## config.mk

```make
export PLATFORM = ihp-sg13g2
export DESIGN_NAME = adder_sequencer
export DESIGN_NICKNAME = d
export VERILOG_FILES = /design/src/rtl/adder_sequencer_pkg.sv /design/src/rtl/adder_sequencer_watchdog.sv /design/src/rtl/adder_sequencer.sv
export SDC_FILE = /design/constraint.sdc
export NUM_CORES = 1
export LEC_CHECK = 0
export BUFFER_PORTS_ARGS = -buffer_cell sg13g2_buf_2
export CORE_MARGIN = 24
export CORE_UTILIZATION = 27
export CTS_CLUSTER_DIAMETER = 50
export CTS_CLUSTER_SIZE = 7
export DETAILED_ROUTE_END_ITERATION = 6
export PLACE_DENSITY = 0.52
export SLEW_MARGIN = 10
export SYNTH_ARGS = -nofsm -noshare
export SYNTH_HDL_FRONTEND = slang
export SYNTH_SLANG_ARGS = --single-unit
```

## constraint.sdc

```tcl
create_clock -name clk -period 1.56 [get_ports clk]
set_input_delay 0.234 -clock clk [delete_from_list [all_inputs] [get_ports clk]]
set_output_delay 0.234 -clock clk [all_outputs]
set_load 0.1 [all_outputs]
```

## src/rtl/adder_sequencer_pkg.sv

```systemverilog
// Shared constants and state encoding for the final-adder sequencer.
package adder_sequencer_pkg;

  localparam int                          FLOAT_DATA_WIDTH = 32;
  localparam logic [FLOAT_DATA_WIDTH-1:0] INIT_VAL         = 32'h0000_0000;  // +0.0

  typedef enum logic [2:0] {
    ST_IDLE   = 3'd0,
    ST_FETCH  = 3'd1,
    ST_ISSUE  = 3'd2,
    ST_WAIT   = 3'd3,
    ST_FINISH = 3'd4
  } seq_state_e;

endpackage

```

## src/rtl/adder_sequencer_watchdog.sv

```systemverilog
// Saturating delay counter with a synchronous clear. expired_o is high while
// the count sits at max_i; counting stops there until the next clear.
module seq_watchdog #(
  parameter int WIDTH = 10
) (
  input  logic             clk,
  input  logic             rst,
  input  logic             clear_i,
  input  logic             enable_i,
  input  logic [WIDTH-1:0] max_i,
  output logic             expired_o
);

  logic [WIDTH-1:0] count_q;
  logic [WIDTH-1:0] count_d;

  assign expired_o = (count_q == max_i);

  // Next count: clear wins, otherwise step while enabled and not yet at max.
  always_comb begin
    count_d = count_q;
    if (clear_i) begin
      count_d = '0;
    end else if (enable_i && !expired_o) begin
      count_d = count_q + WIDTH'(1);
    end
  end

  // Count register.
  always_ff @(posedge clk) begin
    if (rst) begin
      count_q <= '0;
    end else begin
      count_q <= count_d;
    end
  end

endmodule

```

## src/rtl/adder_sequencer.sv

```systemverilog
// Sequencer feeding operand pairs to the final add stage over a start/done
// handshake, chaining each stage result back in as the next current value.
module adder_sequencer #(
  parameter int                          FLOAT_DATA_WIDTH = adder_sequencer_pkg::FLOAT_DATA_WIDTH,
  parameter int                          COUNT_WIDTH      = 8,
  parameter int                          TIMEOUT_WIDTH    = 10,
  parameter logic [TIMEOUT_WIDTH-1:0]    TIMEOUT          = 10'd64,
  parameter logic [FLOAT_DATA_WIDTH-1:0] INIT_VAL         = adder_sequencer_pkg::INIT_VAL
) (
  input  logic                        clk,
  input  logic                        rst,
  input  logic                        clk_en,
  input  logic                        start,
  input  logic [COUNT_WIDTH-1:0]      n_terms,
  input  logic                        in_valid,
  output logic                        in_ready,
  input  logic [FLOAT_DATA_WIDTH-1:0] in_val_1,
  input  logic [FLOAT_DATA_WIDTH-1:0] in_val_2,
  output logic                        stage_start,
  output logic [FLOAT_DATA_WIDTH-1:0] stage_val_1,
  output logic [FLOAT_DATA_WIDTH-1:0] stage_val_2,
  output logic [FLOAT_DATA_WIDTH-1:0] stage_current_1,
  output logic [FLOAT_DATA_WIDTH-1:0] stage_current_2,
  input  logic [FLOAT_DATA_WIDTH-1:0] stage_new_1,
  input  logic [FLOAT_DATA_WIDTH-1:0] stage_new_2,
  input  logic                        stage_done,
  output logic [FLOAT_DATA_WIDTH-1:0] result_1,
  output logic [FLOAT_DATA_WIDTH-1:0] result_2,
  output logic                        done,
  output logic                        busy,
  output logic                        error
);

  import adder_sequencer_pkg::*;

  // Watchdog expires when its count reaches TIMEOUT-1; it counts from the
  // issue cycle, so a stall ends TIMEOUT cycles after the start pulse.
  localparam logic [TIMEOUT_WIDTH-1:0] WD_MAX = TIMEOUT - TIMEOUT_WIDTH'(1);

  seq_state_e                  state_q, state_d;
  logic [COUNT_WIDTH-1:0]      remaining_q, remaining_d;
  logic [FLOAT_DATA_WIDTH-1:0] acc_1_q, acc_1_d, acc_2_q, acc_2_d;
  logic [FLOAT_DATA_WIDTH-1:0] val_1_q, val_1_d, val_2_q, val_2_d;
  logic [FLOAT_DATA_WIDTH-1:0] res_1_q, res_1_d, res_2_q, res_2_d;
  logic [FLOAT_DATA_WIDTH-1:0] hold_1_q, hold_1_d, hold_2_q, hold_2_d;
  logic                        done_seen_q, done_seen_d;
  logic                        error_q, error_d;

  logic wd_clear;
  logic wd_enable;
  logic wd_expired;

  // The watchdog only runs across the issue/wait window of one term.
  assign wd_clear  = (state_q != ST_ISSUE) && (state_q != ST_WAIT);
  assign wd_enable = clk_en && !wd_clear;

  seq_watchdog #(
    .WIDTH (TIMEOUT_WIDTH)
  ) u_watchdog (
    .clk       (clk),
    .rst       (rst),
    .clear_i   (wd_clear),
    .enable_i  (wd_enable),
    .max_i     (WD_MAX),
    .expired_o (wd_expired)
  );

  assign stage_val_1     = val_1_q;
  assign stage_val_2     = val_2_q;
  assign stage_current_1 = acc_1_q;
  assign stage_current_2 = acc_2_q;
  assign busy            = (state_q != ST_IDLE);
  assign error           = error_q;
  // During the done pulse the accumulators are shown directly so a consumer
  // sampling on done sees the final values; the registered copy holds after.
  assign result_1 = (state_q == ST_FINISH) ? acc_1_q : res_1_q;
  assign result_2 = (state_q == ST_FINISH) ? acc_2_q : res_2_q;

  // Next-state, datapath updates and handshake outputs.
  always_comb begin
    state_d     = state_q;
    remaining_d = remaining_q;
    acc_1_d     = acc_1_q;
    acc_2_d     = acc_2_q;
    val_1_d     = val_1_q;
    val_2_d     = val_2_q;
    res_1_d     = res_1_q;
    res_2_d     = res_2_q;
    hold_1_d    = hold_1_q;
    hold_2_d    = hold_2_q;
    done_seen_d = done_seen_q;
    error_d     = error_q;
    in_ready    = 1'b0;
    stage_start = 1'b0;
    done        = 1'b0;

    // A stage completion in WAIT is remembered even while frozen, together
    // with its results, which are only guaranteed valid during the pulse.
    if ((state_q == ST_WAIT) && stage_done) begin
      done_seen_d = 1'b1;
      hold_1_d    = stage_new_1;
      hold_2_d    = stage_new_2;
    end

    if (clk_en) begin
      case (state_q)
        ST_IDLE: begin
          if (start) begin
            acc_1_d = INIT_VAL;
            acc_2_d = INIT_VAL;
            error_d = 1'b0;
            if (n_terms == '0) begin
              state_d = ST_FINISH;
            end else begin
              remaining_d = n_terms;
              state_d     = ST_FETCH;
            end
          end
        end
        ST_FETCH: begin
          in_ready = 1'b1;
          if (in_valid) begin
            val_1_d = in_val_1;
            val_2_d = in_val_2;
            state_d = ST_ISSUE;
          end
        end
        ST_ISSUE: begin
          stage_start = 1'b1;
          done_seen_d = 1'b0;
          state_d     = ST_WAIT;
        end
        ST_WAIT: begin
          if (stage_done || done_seen_q) begin
            acc_1_d     = stage_done ? stage_new_1 : hold_1_q;
            acc_2_d     = stage_done ? stage_new_2 : hold_2_q;
            done_seen_d = 1'b0;
            remaining_d = remaining_q - COUNT_WIDTH'(1);
            state_d     = (remaining_q == COUNT_WIDTH'(1)) ? ST_FINISH : ST_FETCH;
          end else if (wd_expired) begin
            error_d = 1'b1;
            state_d = ST_FINISH;
          end
        end
        ST_FINISH: begin
          done    = 1'b1;
          res_1_d = acc_1_q;
          res_2_d = acc_2_q;
          state_d = ST_IDLE;
        end
        default: begin
          state_d = ST_IDLE;
        end
      endcase
    end
  end

  // State and datapath registers.
  always_ff @(posedge clk) begin
    if (rst) begin
      state_q     <= ST_IDLE;
      remaining_q <= '0;
      acc_1_q     <= INIT_VAL;
      acc_2_q     <= INIT_VAL;
      val_1_q     <= '0;
      val_2_q     <= '0;
      res_1_q     <= '0;
      res_2_q     <= '0;
      hold_1_q    <= '0;
      hold_2_q    <= '0;
      done_seen_q <= 1'b0;
      error_q     <= 1'b0;
    end else begin
      state_q     <= state_d;
      remaining_q <= remaining_d;
      acc_1_q     <= acc_1_d;
      acc_2_q     <= acc_2_d;
      val_1_q     <= val_1_d;
      val_2_q     <= val_2_d;
      res_1_q     <= res_1_d;
      res_2_q     <= res_2_d;
      hold_1_q    <= hold_1_d;
      hold_2_q    <= hold_2_d;
      done_seen_q <= done_seen_d;
      error_q     <= error_d;
    end
  end

endmodule
```

Word-level counts from Yosys, hierarchy flattened

Index checks and enable logic that the tools add are counted.

Output and inout bits: 197
Register bits: 279
Bits of input ports: 142
Logic and storage cells: 81

Eq/ne operators: 15
$add $sub $neg: 2
Reductions and logical operators: 17
Mux-type cells: 34

Operators with widths:

| operator              | number |
|---|---|
| $mux 32               | 7 |
| $pmux 32 s2           | 2 |
| $mux 8                | 3 |
| $mux 3                | 6 |
| $pmux 8 s2            | 1 |
| $mux 1                | 12 |
| $pmux 3 s4            | 1 |
| $add 10x1->10 const B | 1 |
| $eq 10x6->1 const B   | 1 |
| $reduce_and 5->1      | 2 |
| $eq 8x1->1 const B    | 1 |
| $logic_not 8->1       | 1 |
| $ne 2x2->1 const B    | 4 |
| $reduce_and 4->1      | 2 |
| $sub 8x1->8 const B   | 1 |
| $eq 3x2->1 const B    | 2 |
| $ne 3x2->1 const B    | 2 |
| $logic_and 1x1->1     | 4 |
| $ne 2x1->1 const B    | 2 |
| $pmux 1 s2            | 2 |
| $eq 3x1->1 const B    | 1 |
| $eq 3x3->1 const B    | 1 |
| $logic_not 3->1       | 1 |
| $ne 3x1->1 const B    | 1 |
| 6 further kinds       | 7 |

Logic depth before layout (Yosys ltp)

Gate-level depths: netlist (run 1).

Depth in word-level cells: 6
Depth in mapped cells: 9
Gate-level depth less buffers: 5

By module

Synthesis (run 1) repeated with hierarchy kept, for this count alone.

Cell total of the unflattened synthesis: 1467
Area total of the unflattened synthesis: 25263.6 um^2

By module, submodules not included:

| module          | times used | seq. area each (um^2) | area an instance (um^2) | cells each |
|---|---|---|---|---|
| adder_sequencer | 1          | 13178.0               | 24033.4                 | 1396 |
| seq_watchdog    | 1          | 489.9                 | 1230.2                  | 71 |

Least setup slack after synthesis (run 1)

No wires, ideal clock.

Path kind: reg2reg
Start: register state_q[2]
End: register val_1_q[29] (netlist: stage_val_1[29])
Library setup time: 0.126 ns
Path buffers: 3
Setup slack: 0.179 ns
Arrival time: 1.254 ns
Stages on the path, launching flop included: 9
Period minus slack after synthesis: 1.381 ns
Data required time: 1.434 ns
Cells stage by stage: dfrbpq_1 > buf_8 > nand2b_1 > nor2_2 > and2_1 > buf_4 > buf_4 > nand2_1 > a21oi_1

Cells in the longest elaborated chain, start to end: 2

RTL lines:

| item                              | RTL line               | text |
|---|---|---|
| start, declared                   | adder_sequencer.sv:40  | `seq_state_e state_q, state_d;` |
| start signal, assigned            | adder_sequencer.sv:174 | `state_q <= state_d;` |
| $eq 3x1->1                        | adder_sequencer.sv:106 | `case (state_q)` |
| $reduce_and 3->1 (no source line) | --                     |  |
| end signal, assigned              | adder_sequencer.sv:178 | `val_1_q <= val_1_d;` |
| end, declared                     | adder_sequencer.sv:43  | `logic [FLOAT_DATA_WIDTH-1:0] val_1_q, val_1_d, val_2_q, val_2_d;` |

Every way passes these cells.
A chain may end at the register's enable or synchronous reset.

Worst setup path in the final report (run 1)

Start: register state_q[0]
End: register remaining_q[1]

Cells in the longest elaborated chain, start to end: 3

RTL lines:

| item                                                 | RTL line               | text |
|---|---|---|
| $eq 3x2->1 / $logic_not 3->1 (equally long branches) | adder_sequencer.sv:106 |  |
| $ne 2x1->1 (no source line) (tied with other cells)  | --                     |  |
| $reduce_and 5->1 (no source line)                    | --                     |  |
| end signal, assigned                                 | adder_sequencer.sv:175 | `remaining_q <= remaining_d;` |
| end, declared                                        | adder_sequencer.sv:41  | `logic [COUNT_WIDTH-1:0] remaining_q, remaining_d;` |

Several ways; a longest one is shown, not always the timed one.

==> results by group, run 1 <==
STA
  – Slew margin rel.: 0.8620
  – Max Fclk: 0.6806 GHz
  – Pins Over Slew Limit: 0
  – Final period util: 0.9418
  – Max-fanout violation count: 0
  – Final Hold Viols: 0
  – Layout Skew: roughly 7.3 ps
  – RSZ-0062 raised after global routing: yes
  – Worst slew pin tran: roughly 350 ps
  – Finish-stage setup viols: 0
  – Final min period: between 1000 and 1500 ps

Clock network
  – Clock sink count: around 280
  – CTS buffer count: between 60 and 70
  – Maximum root-to-sink buffer count: 3
  – Root buffer cell: buf_16
  – Htree depth: 3
  – Hold buffer count at cts: 0
  – CTS tree: built
  – Worst-Skew Late Latency: 290 ps
  – Reg clk slew, reported paths: approximately 20 ps

Power and ir drop
  – Leakage: approximately 3800 nW
  – PwrDens: between 500 and 600 nW/um^2
  – Pwr Total: between 20 and 25 mW
  – Peak VDD IR: between 15 and 20 mV

Die
  – Io pins: ~340
  – Tap cells: 0
  – Chip height: between 300 and 400 microns
  – Die ar.: 124,900 sq um
  – Std cell rows: 80
  – Initial Utilization: 0.2727
  – Die width: between 300 and 400 microns
  – Core area: slightly above 90,000 sq um

Yosys
  – Seq cells post-synth: 279
  – Average size of a mapped cell: ~17 sq um
  – Synth Flop Type: dfrbpq_1
  – Cell accounting for the most synthesized area: dfrbpq_1
  – Yosys warns: 1
  – Synth cell types: 36
  – Synth top area cells: dfrbpq_1 (54%), nand2_1 (13%), a21oi_1 (9.8%)
  – Post-synth top area share: 0.5428
  – Mapped cell area: between 20,000 and 30,000 sq um
  – Post-synthesis sequential area ratio: 0.5428
  – Syn Inst Count: approximately 1.4k

Setup path
  – Crit path capture type: flip-flop
  – WP data required: approximately 1700 ps
  – Critical-path maximum fanout: 8
  – Critical path arrival: 1630 ps
  – Terminus of the critical flop-to-flop path: remaining_q[1]$_SDFFE_PP0P_
  – Worst Reg-to-Reg Cells: 8
  – R2R Path Start: state_q[0]$_SDFFE_PP0P_
  – R2R setup slack: around 91 ps
  – Critical path class: reg2reg
  – Type of origin of the critical path: flip-flop

GRT
  – Gr usage total: 0.06514
  – Largest net degree at the start of global routing: 9
  – First-pass GRT wire length: 93,570 microns
  – Initial antenna violation count: 0
  – GRT Residual Overflow: 0
  – Number of global-route vias before repair: 12.52k

Detailed routing
  – Via count: 11.66k
  – 1st-iter DRT viols: 485
  – Final WL: between 60,000 and 70,000 microns
  – Vias/cell: between 5 and 6
  – Post-route ant nets: 0
  – 1st-pass router iterations: 4
  – Final routed DRC violation total: 0
  – WL per Instance: between 20 and 30 microns

Placed design
  – Routability cong.: 0.5688
  – Hpwl dp: between 50,000 and 60,000 microns
  – Port Buffers: between 300 and 400

Worst hold path
  – Startpoint of the worst hold path: in_val_1[18]
  – Tightest Hold Check Type: in2reg
  – Hold Path End: stage_val_1[18]$_SDFFE_PP0P_
  – Hold-critical path depth: 3

Layout
  – Share of cells above drive strength 1: 0.2544
  – Nets: around 2.3k
  – Area Overhead vs Synth: 45.76%
  – Post-route core utilization: 0.3975
  – Antenna cells: 0

Flow run
  – Max-cap violations: 0

Run status
  – Outcome: finished, final reports clean
-- worst max path at each step --
stage / startpoint / endpoint / slack [ps] / cells after the start
floorplan: state_q[2]$_SDFFE_PP0P_ / stage_val_1[29]$_SDFFE_PP0P_ / 180 / 8
global placement: state_q[0]$_SDFFE_PP0P_ / result_2[12] / 60 / 6
detailed placement: state_q[0]$_SDFFE_PP0P_ / result_2[12] / 50 / 6
CTS: state_q[1]$_SDFFE_PP0P_ / result_1[8] / 0.8 / 7
global route: state_q[0]$_SDFFE_PP0P_ / result_2[30] / -10 / 7
finish: state_q[0]$_SDFFE_PP0P_ / remaining_q[1]$_SDFFE_PP0P_ / 90 / 8
-- timing repair --
action / CTS / global route
pin swaps: 1 / 4
endpoints found under the setup margin: 66 / 136
cloned: 0 / 0
setup buffers: 3 / 8
gates resized for setup: 62 / 41
-- where the power goes --
| part | total (mW) | internal (mW) | switching, mW |
|---|---|---|---|
| clock network | 9.63 | 6.82 | 2.81 |
| registers | 9.81 | 9.78 | 0.0285 |
| logic | 1.12 | 0.446 | 0.677 |
-- flip-flops by register name (all words and copies together) (netlist names) --
signal	cells
state_q	3
res_2_q	32
remaining_q	8
hold_2_q	32
stage_val_1	32
stage_val_2	32
u_watchdog.count_q	10
done_seen_q	1
stage_current_1	32
stage_current_2	32
error	1
hold_1_q	32
res_1_q	32
-- synth_stat cells, types with 2 or more instances --
cell / instances
mux2_1: 131
nand4_1: 3
nor2_2: 4
nand3_1: 69
inv_1: 6
nor3_1: 8
buf_2: 38
nor2b_1: 2
a21oi_1: 271
or3_1: 2
dfrbpq_1: 279
and3_1: 2
a22oi_1: 3
buf_4: 23
inv_2: 2
o21ai_1: 13
buf_1: 41
nor4_2: 5
and2_1: 7
nand2b_1: 9
buf_16: 5
buf_8: 14
nor4_1: 3
nand3b_1: 5
xnor2_1: 7
xor2_1: 2
a221oi_1: 4
or2_1: 3
nand2_1: 455
nor2_1: 22
-- metal layers --
layer	track usage	up-vias	routed length, microns
Metal5	0	-	0
Metal4	0	0	325
Metal3	0.1225	81	32950
Metal2	0.1390	5196	30270
Metal1	-	6379	-
-- logic make-up after synthesis --
group                  synth area share
multiplexers                    0.09440
AND/OR/NAND/NOR                  0.1886
buffers and inverters           0.06277
AO/OA/AOI/OAI                    0.1059
flip-flops                       0.5428
other                         0.0002882
XOR/XNOR                       0.005188
-- cell type report --
cell class / instances / area (sq um)
clock buffer: 75 / 3293
clock inverter: 29 / 201.4
fill: 5713 / 55620
inverter: 8 / 47.17
multi-input combinational: 1035 / 10030
sequential: 279 / 13670
tie: 279 / 2025
timing repair buffer: 536 / 7432
-- worst max-delay path, cell delays in order (launching register included) --
cell      delay (ps)
dfrbpq_2         200
nor2_2           100
buf_2            110
buf_2            100
a22oi_1          120
nand3b_1         340
buf_4            190
o21ai_1          100
a21oi_1           80
-- stage by stage --
step / std cells / hold WS, ps / setup TNS, ps / setup slack (ps) / cell area, sq um
CTS: 2234 / 57.03 / 0 / 0.8246 / 36440
global route: 2241 / 63.81 / -126.6 / -12.33 / 36700
finish: 2241 / 118.3 / 0 / 90.80 / 36700
floorplan: 1722 / 273.3 / 0 / 179.4 / 27200
global placement: 2127 / 283.9 / 0 / 64.52 / 32720
detailed placement: 2127 / 289.5 / 0 / 53.76 / 32720
-- placed cells by master, fill, tap and decap left out, types with 22 or more instances in the layout --
master,n
buf_2,307
nand3_1,69
mux2_2,57
nor2_1,22
tiehi,279
buf_16,139
dfrbpq_1,277
mux2_1,74
a21oi_1,271
nand2_1,454
buf_1,131
Power figures use the tool's default switching activity.
==> run 2: changes to the inputs <==
- CELL_PAD_IN_SITES_DETAIL_PLACEMENT: not set -> 1
- CELL_PAD_IN_SITES_GLOBAL_PLACEMENT: not set -> 1
- PLACE_DENSITY: 0.52 -> 0.61
- SLEW_MARGIN: 10 -> not set
==> run 2 against run 1 <==
Effect of this change: first-iteration DRC count is 17% lower; critical path depth is 1 lower; cell count is 1.1% higher; combinational power is 4% higher; highest routed layer unchanged; clock-buffer cell count is 2 higher; clock power is 1% higher; largest power group unchanged; design area is 0.93% higher; global-route usage is 0.53 points higher; wire length is 7.9% higher; sequential power hardly changed; sequential share of layout area is 0.34 points lower.
==> results by group, run 2 (synthesis gave the netlist of run 1 again) <==
Run status
  – Outcome: finished, final reports clean

Layout
  – Commonest cells after routing, fill and taps aside: nand2_1 (454), buf_2 (308), tiehi (279)
  – Share of cells above drive strength 1: 0.2546 (+0.0002830)
  – Design area: 37,040 sq um (+0.93%)
  – Non-Filler Instances: 2,266 (+1.1%)
  – Antenna cells: 0 (unchanged)
  – Commonest non-fill, non-tap cell in the layout: nand2_1
  – Area Overhead vs Synth: 47.11%
  – Nets: 2,369 (+1.1%)
  – Post-route core utilization: 0.4012 (+0.003695)

Die
  – Std cell rows: 80 (unchanged)
  – Tap cells: 0 (unchanged)
  – Die ar.: 124,900 sq um (unchanged)
  – Core area: 92,320 sq um (unchanged)
  – Die width: 353.4 microns (unchanged)
  – Chip height: 353.4 microns (unchanged)
  – Initial Utilization: 0.2727 (unchanged)
  – Io pins: 339 (unchanged)

Setup path
  – Worst path buffer plus inverter count: 4 (+1)
  – Crit path capture type: output port
  – Worst stage delay on the critical path: 190 ps (-150 ps)
  – Critical-path maximum fanout: 8 (unchanged)
  – Cell family contributing the most delay on the critical path: buffers and inverters
  – Worst path depth: 7 (-1)
  – Terminus of the critical flop-to-flop path: res_2_q[21]$_SDFFE_PP0P_
  – CP Cell Sequence: nor2_2 -> nand2_2 -> buf_8 -> buf_16 -> buf_8 -> mux2_2 -> buf_16
  – Critical path class: reg2out
  – Critical-path top delay cell: dfrbpq_2
  – Worst Reg-to-Reg Cells: 12 (+4)
  – Critical path arrival: 1210 ps (-420 ps)
  – R2R Path Start: state_q[1]$_SDFFE_PP0P_
  – Crit path from: state_q[1]$_SDFFE_PP0P_
  – WP data required: 1330 ps (-390 ps)
  – R2R setup slack: 150 ps (+60 ps)
  – Critical Path End: result_1[19]
  – Type of origin of the critical path: flip-flop

Power and ir drop
  – PwrDens: 559.5 nW/um^2 (-0.16%)
  – Power share of the combinational group: 0.057 (+0.002)
  – Switching power total: 3.590 mW (+2.2%)
  – Int Pwr: 17.13 mW (+0.47%)
  – Register share of total power: 0.473 (-0.004)
  – Clock power frac: 0.470 (+0.002)
  – Sw Share: 0.1732 (+0.002480)
  – Peak VDD IR: 23.38 mV (+53%)
  – Leakage: 3556 nW (-5.5%)
  – Pwr Total: 20.72 mW (+0.77%)

STA
  – Setup TNS: 0 ps (unchanged)
  – RSZ-0062 raised after global routing: yes
  – Max Fclk: 0.6933 GHz (+1.9%)
  – Slew margin rel.: 0.8609 (-0.001117)
  – Final period util: 0.9247 (-0.01714)
  – Layout Skew: 8.021 ps (+0.7050 ps)
  – Max-fanout violation count: 0 (unchanged)
  – Pins Over Slew Limit: 0 (unchanged)
  – Final min period: 1442 ps (-26.74 ps)
  – Final Hold Viols: 0 (unchanged)
  – Finish-stage setup viols: 0 (unchanged)
  – Worst slew pin tran: 348.8 ps (+2.799 ps)

Placed design
  – Cell total after placement: 2,148 (+0.99%)
  – Hpwl dp: 55,160 microns (+7.5%)
  – Port Buffers: 338 (unchanged)
  – Routability cong.: 0.5536 (-2.7%)
  – Post-placement cell area: 33,030 sq um (+0.95%)

Detailed routing
  – WL per Instance: 30.27 microns (+6.7%)
  – 1st-iter DRT viols: 402 (-17%)
  – Final WL: 68,580 microns (+7.9%)
  – 1st-pass router iterations: 4 (unchanged)
  – Vias/cell: 5.239 (+0.72%)
  – Via count: 11.87k (+1.8%)
  – Post-route ant nets: 0 (unchanged)
  – Final routed DRC violation total: 0 (unchanged)

GRT
  – Gr usage total: 0.07040 (+0.005266)
  – Largest net degree at the start of global routing: 9 (unchanged)
  – Initial antenna violation count: 0 (unchanged)
  – Number of global-route vias before repair: 13.27k (+6.0%)
  – GRT Residual Overflow: 0 (unchanged)
  – First-pass GRT wire length: 101,400 microns (+8.4%)

Flow run
  – Max-cap violations: 0 (unchanged)

Clock network
  – Htree depth: 3 (unchanged)
  – Clock sink count: 279 (unchanged)
  – Root buffer cell: buf_16
  – Reg clk slew, reported paths: 20 ps (about the same)
  – CTS tree: built
  – CTS buffer count: 65 (+3.2%)
  – Hold buffer count at cts: 0 (unchanged)
  – Maximum root-to-sink buffer count: 3 (unchanged)
  – Worst-Skew Late Latency: 290 ps (about the same)

Worst hold path
  – Tightest Hold Check Type: in2reg
run 2: changes by cell type in the layout (fill, tap and decap cells not counted), moves of 2 or more:
cell | before | now
inv_2 | 14 | 9
buf_8 | 21 | 35
buf_1 | 131 | 149
inv_4 | 4 | 6
inv_1 | 19 | 21
buf_4 | 13 | 6
run 2: worst register-to-register path: cells and delay by family, from the launching register on:
family	cells	stage delay, ps
buf+inv	8	770
simple gates	3	240
flops	1	190
compound gates	1	80
run 2: final cells by class:
| class | instances | area [sq um] |
|---|---|---|
| Multi-Input combinational cell | 1035 | 10030 |
| Clock buffer | 77 | 3319 |
| Timing Repair Buffer | 559 | 7729 |
| Inverter | 8 | 58.06 |
| Fill cell | 6352 | 55280 |
| Sequential cell | 279 | 13670 |
| Tie cell | 279 | 2025 |
| Clock inverter | 29 | 205.0 |
run 2: repair_timing:
action / in CTS / in global routing
setup buffers: 3 / 9
gates resized for setup: 48 / 48
setup endpoints to repair: 63 / 56
pin swaps: 2 / 4
run 2: worst min path at each step:
stage	start	end	cells after the start	slack (ps)
finish	in_val_2[21]	stage_val_2[21]$_SDFFE_PP0P_	3	120
global route	in_val_2[21]	stage_val_2[21]$_SDFFE_PP0P_	3	60
CTS	in_val_1[27]	stage_val_1[27]$_SDFFE_PP0P_	3	60
floorplan	u_watchdog.count_q[5]$_SDFFE_PP0P_	u_watchdog.count_q[5]$_SDFFE_PP0P_	2	270
detailed placement	hold_2_q[18]$_SDFFE_PP0P_	hold_2_q[18]$_SDFFE_PP0P_	2	290
global placement	stage_val_2[7]$_SDFFE_PP0P_	stage_val_2[7]$_SDFFE_PP0P_	2	280
run 2: power by group through the flow:
stage	logic, mW	registers [mW]	clock network, mW
floorplan	0.604	10.0	0
global placement	1.10	9.88	0
detailed placement	1.11	9.89	0
CTS	1.13	9.81	9.86
global route	1.28	9.81	10.2
finish	1.17	9.81	9.74
run 2: stage by stage:
step	worst slack, ps	hold slack [ps]
4_1_cts	-7.133	63.76
3_5_place_dp	73.41	288.1
2_1_floorplan	179.4	273.3
3_3_place_gp	123.9	283.6
5_1_grt	-39.83	56.73
6_report	117.5	118.7
run 2: routing by layer:
metal   wire length (microns)  part of all wire  global-route usage  vias up
Metal1                      -                 -                   -     6434
Metal2                  34280              0.50              0.1566     5377
Metal3                  33980              0.50              0.1274       60
Metal4                    319            0.0047                   0        0
Metal5                      0                 0                   0        -
==> run 3: changes to the inputs <==
- RECOVER_POWER: not set -> 25
==> run 3 against run 2 <==
Effect of this change: clock-buffer cell count unchanged; sequential power about the same; core utilization down 0.21 points; wire length about the same; cell count unchanged; via count about the same; non-clock buffer count unchanged; sequential cell count unchanged; design area down 0.53%; critical endpoint unchanged.
==> results by group, run 3 (synthesis gave the netlist of run 1 again) <==
Die
  – Std cell rows: 80 (unchanged)
  – Core area: 92,320 sq um (unchanged)
  – Die width: 353.4 microns (unchanged)
  – Io pins: 339 (unchanged)
  – Die ar.: 124,900 sq um (unchanged)
  – Chip height: 353.4 microns (unchanged)
  – Initial Utilization: 0.2727 (unchanged)
  – Tap cells: 0 (unchanged)

Setup path
  – Crit path capture type: output port
  – Type of origin of the critical path: flip-flop
  – Critical path arrival: 1210 ps (about the same)
  – WP data required: 1330 ps (about the same)
  – R2R setup slack: 140 ps (about the same)
  – Terminus of the critical flop-to-flop path: res_2_q[21]$_SDFFE_PP0P_
  – Critical-path maximum fanout: 8 (unchanged)
  – Crit path from: state_q[1]$_SDFFE_PP0P_
  – Worst stage delay on the critical path: 190 ps (about the same)
  – Critical-path top delay cell: dfrbpq_2
  – Critical Path End: result_1[19]
  – Worst Reg-to-Reg Cells: 12 (unchanged)
  – Critical path class: reg2out
  – CP Cell Sequence: nor2_2 -> nand2_2 -> buf_8 -> buf_16 -> buf_8 -> mux2_2 -> buf_16
  – R2R Path Start: state_q[1]$_SDFFE_PP0P_

STA
  – Layout Skew: 7.349 ps (-0.6726 ps)
  – Fin Hold WS: 119.2 ps (+0.5260 ps)
  – Final period util: 0.9255 (about the same)
  – Worst slew pin tran: 474.8 ps (+125.9 ps)
  – Final min period: 1444 ps (+1.354 ps)
  – Max-fanout violation count: 0 (unchanged)
  – Final Hold Viols: 0 (unchanged)
  – Max Fclk: 0.6926 GHz (about the same)
  – Pins Over Slew Limit: 0 (unchanged)
  – Setup TNS: 0 ps (unchanged)
  – RSZ-0062 raised after global routing: yes
  – Finish-stage setup viols: 0 (unchanged)
  – Slew margin rel.: 0.8107 (-0.05023)

Detailed routing
  – Final WL: 68,530 microns (about the same)
  – Vias/cell: 5.237 (about the same)
  – Metal3 wire length: 34,010 microns (about the same)
  – Metal4 wire len: 428 microns (+34%)
  – 1st-pass router iterations: 4 (unchanged)
  – 1st-iter DRT viols: 418 (+4.0%)
  – WL per Instance: 30.24 microns (about the same)
  – Wl on Metal2: 34,090 microns (-0.56%)
  – Final routed DRC violation total: 0 (unchanged)
  – Post-route ant nets: 0 (unchanged)
  – Via count: 11.87k (-0.042%)

Power and ir drop
  – Int Pwr: 17.12 mW (about the same)
  – Pwr Total: 20.71 mW (about the same)
  – Clock power frac: 0.470 (about the same)
  – PwrDens: 562.2 nW/um^2 (+0.47%)
  – Power share of the combinational group: 0.056 (about the same)
  – Switching power total: 3.586 mW (-0.11%)
  – Register share of total power: 0.474 (about the same)
  – Leakage: 3556 nW (about the same)
  – Peak VDD IR: 23.38 mV (about the same)
  – Sw Share: 0.1732 (about the same)

Clock network
  – CTS tree: built
  – Clock sink count: 279 (unchanged)
  – Worst-Skew Late Latency: 290 ps (about the same)
  – Htree depth: 3 (unchanged)
  – Reg clk slew, reported paths: 20 ps (about the same)
  – Root buffer cell: buf_16
  – Maximum root-to-sink buffer count: 3 (unchanged)
  – CTS buffer count: 65 (unchanged)

Layout
  – Commonest cells after routing, fill and taps aside: nand2_1 (454), tiehi (279), dfrbpq_1 (276)
  – Non-Filler Instances: 2,266 (unchanged)
  – Multi-input logic area: 10,030 sq um (unchanged)
  – Reg area: 13,670 sq um (unchanged)
  – Post-route core utilization: 0.3991 (-0.002142)
  – Area Overhead vs Synth: 46.33%
  – Commonest non-fill, non-tap cell in the layout: nand2_1
  – Share of cells above drive strength 1: 0.2065 (-0.04810)
  – Nets: 2,369 (unchanged)
  – Filler cells: 6,381 (+0.46%)
  – Antenna cells: 0 (unchanged)

Worst hold path
  – Tightest Hold Check Type: in2reg

Placed design
  – Hpwl dp: 55,160 microns (unchanged)
  – Routability cong.: 0.5536 (unchanged)
  – Cell total after placement: 2,148 (unchanged)
  – Port Buffers: 338 (unchanged)

GRT
  – Number of global-route vias before repair: 13.27k (unchanged)
  – Largest net degree at the start of global routing: 9 (unchanged)
  – First-pass GRT wire length: 101,400 microns (unchanged)
  – GRT Residual Overflow: 0 (unchanged)
  – Gr usage total: 0.07040 (unchanged)
  – Initial antenna violation count: 0 (unchanged)

Flow run
  – Max-cap violations: 0 (unchanged)

Run status
  – Outcome: finished, final reports clean
[run 3: layer usage]
| metal | global-route usage | share of wire | vias to the layer above |
|---|---|---|---|
| Metal1 | - | - | 6434 |
| Metal2 | 0.1566 | 0.50 | 5365 |
| Metal3 | 0.1274 | 0.50 | 67 |
| Metal4 | 0 | 0.0062 | 0 |
| Metal5 | 0 | 0 | - |
[run 3: power groups by stage]
stage                     logic [mW]  clock network [mW]  registers, mW
final                           1.16                9.74           9.81
after global routing            1.27                10.2           9.81
after detailed placement        1.11                   0           9.89
after floorplan                0.604                   0           10.0
after global placement          1.10                   0           9.88
after CTS                       1.13                9.86           9.81
[run 3: how the worst min path moves through the flow]
| stage | start | to | depth (start not counted) |
|---|---|---|---|
| floorplan | u_watchdog.count_q[5]$_SDFFE_PP0P_ | u_watchdog.count_q[5]$_SDFFE_PP0P_ | 2 |
| global placement | stage_val_2[7]$_SDFFE_PP0P_ | stage_val_2[7]$_SDFFE_PP0P_ | 2 |
| detailed placement | hold_2_q[18]$_SDFFE_PP0P_ | hold_2_q[18]$_SDFFE_PP0P_ | 2 |
| CTS | in_val_1[27] | stage_val_1[27]$_SDFFE_PP0P_ | 3 |
| global route | in_val_2[21] | stage_val_2[21]$_SDFFE_PP0P_ | 3 |
| finish | in_val_2[21] | stage_val_2[21]$_SDFFE_PP0P_ | 3 |
[run 3: worst max-delay path, delay by kind of cell, from the launching register on]
family,cells,cell delay [ps]
buffers and inverters,4,390
flip-flops,1,190
multiplexers,1,170
AND/OR/NAND/NOR,2,160
[run 3: layout make-up]
cell class | count | share of cell area
clock buffer | 77 | 0.09007
clock inverter | 29 | 0.005565
sequential | 279 | 0.3711
timing repair buffer | 559 | 0.2044
multi-input combinational | 1035 | 0.2723
tie | 279 | 0.05496
inverter | 8 | 0.001576
[run 3: timing repair]
item,4_1_cts,5_1_grt
endpoints found under the setup margin,63,56
setup buffers,3,9
endpoints found under the hold margin,0,0
gates resized for setup,48,48
hold buffers,0,0
pin swaps,2,4
[run 3: metrics by stage]
stage	instance area (sq um)	worst slack, ps
after floorplan	27200	179.4
after global placement	33020	123.9
after detailed placement	33030	73.41
after CTS	36700	-7.133
after global routing	36840	-39.83
final	36840	116.2
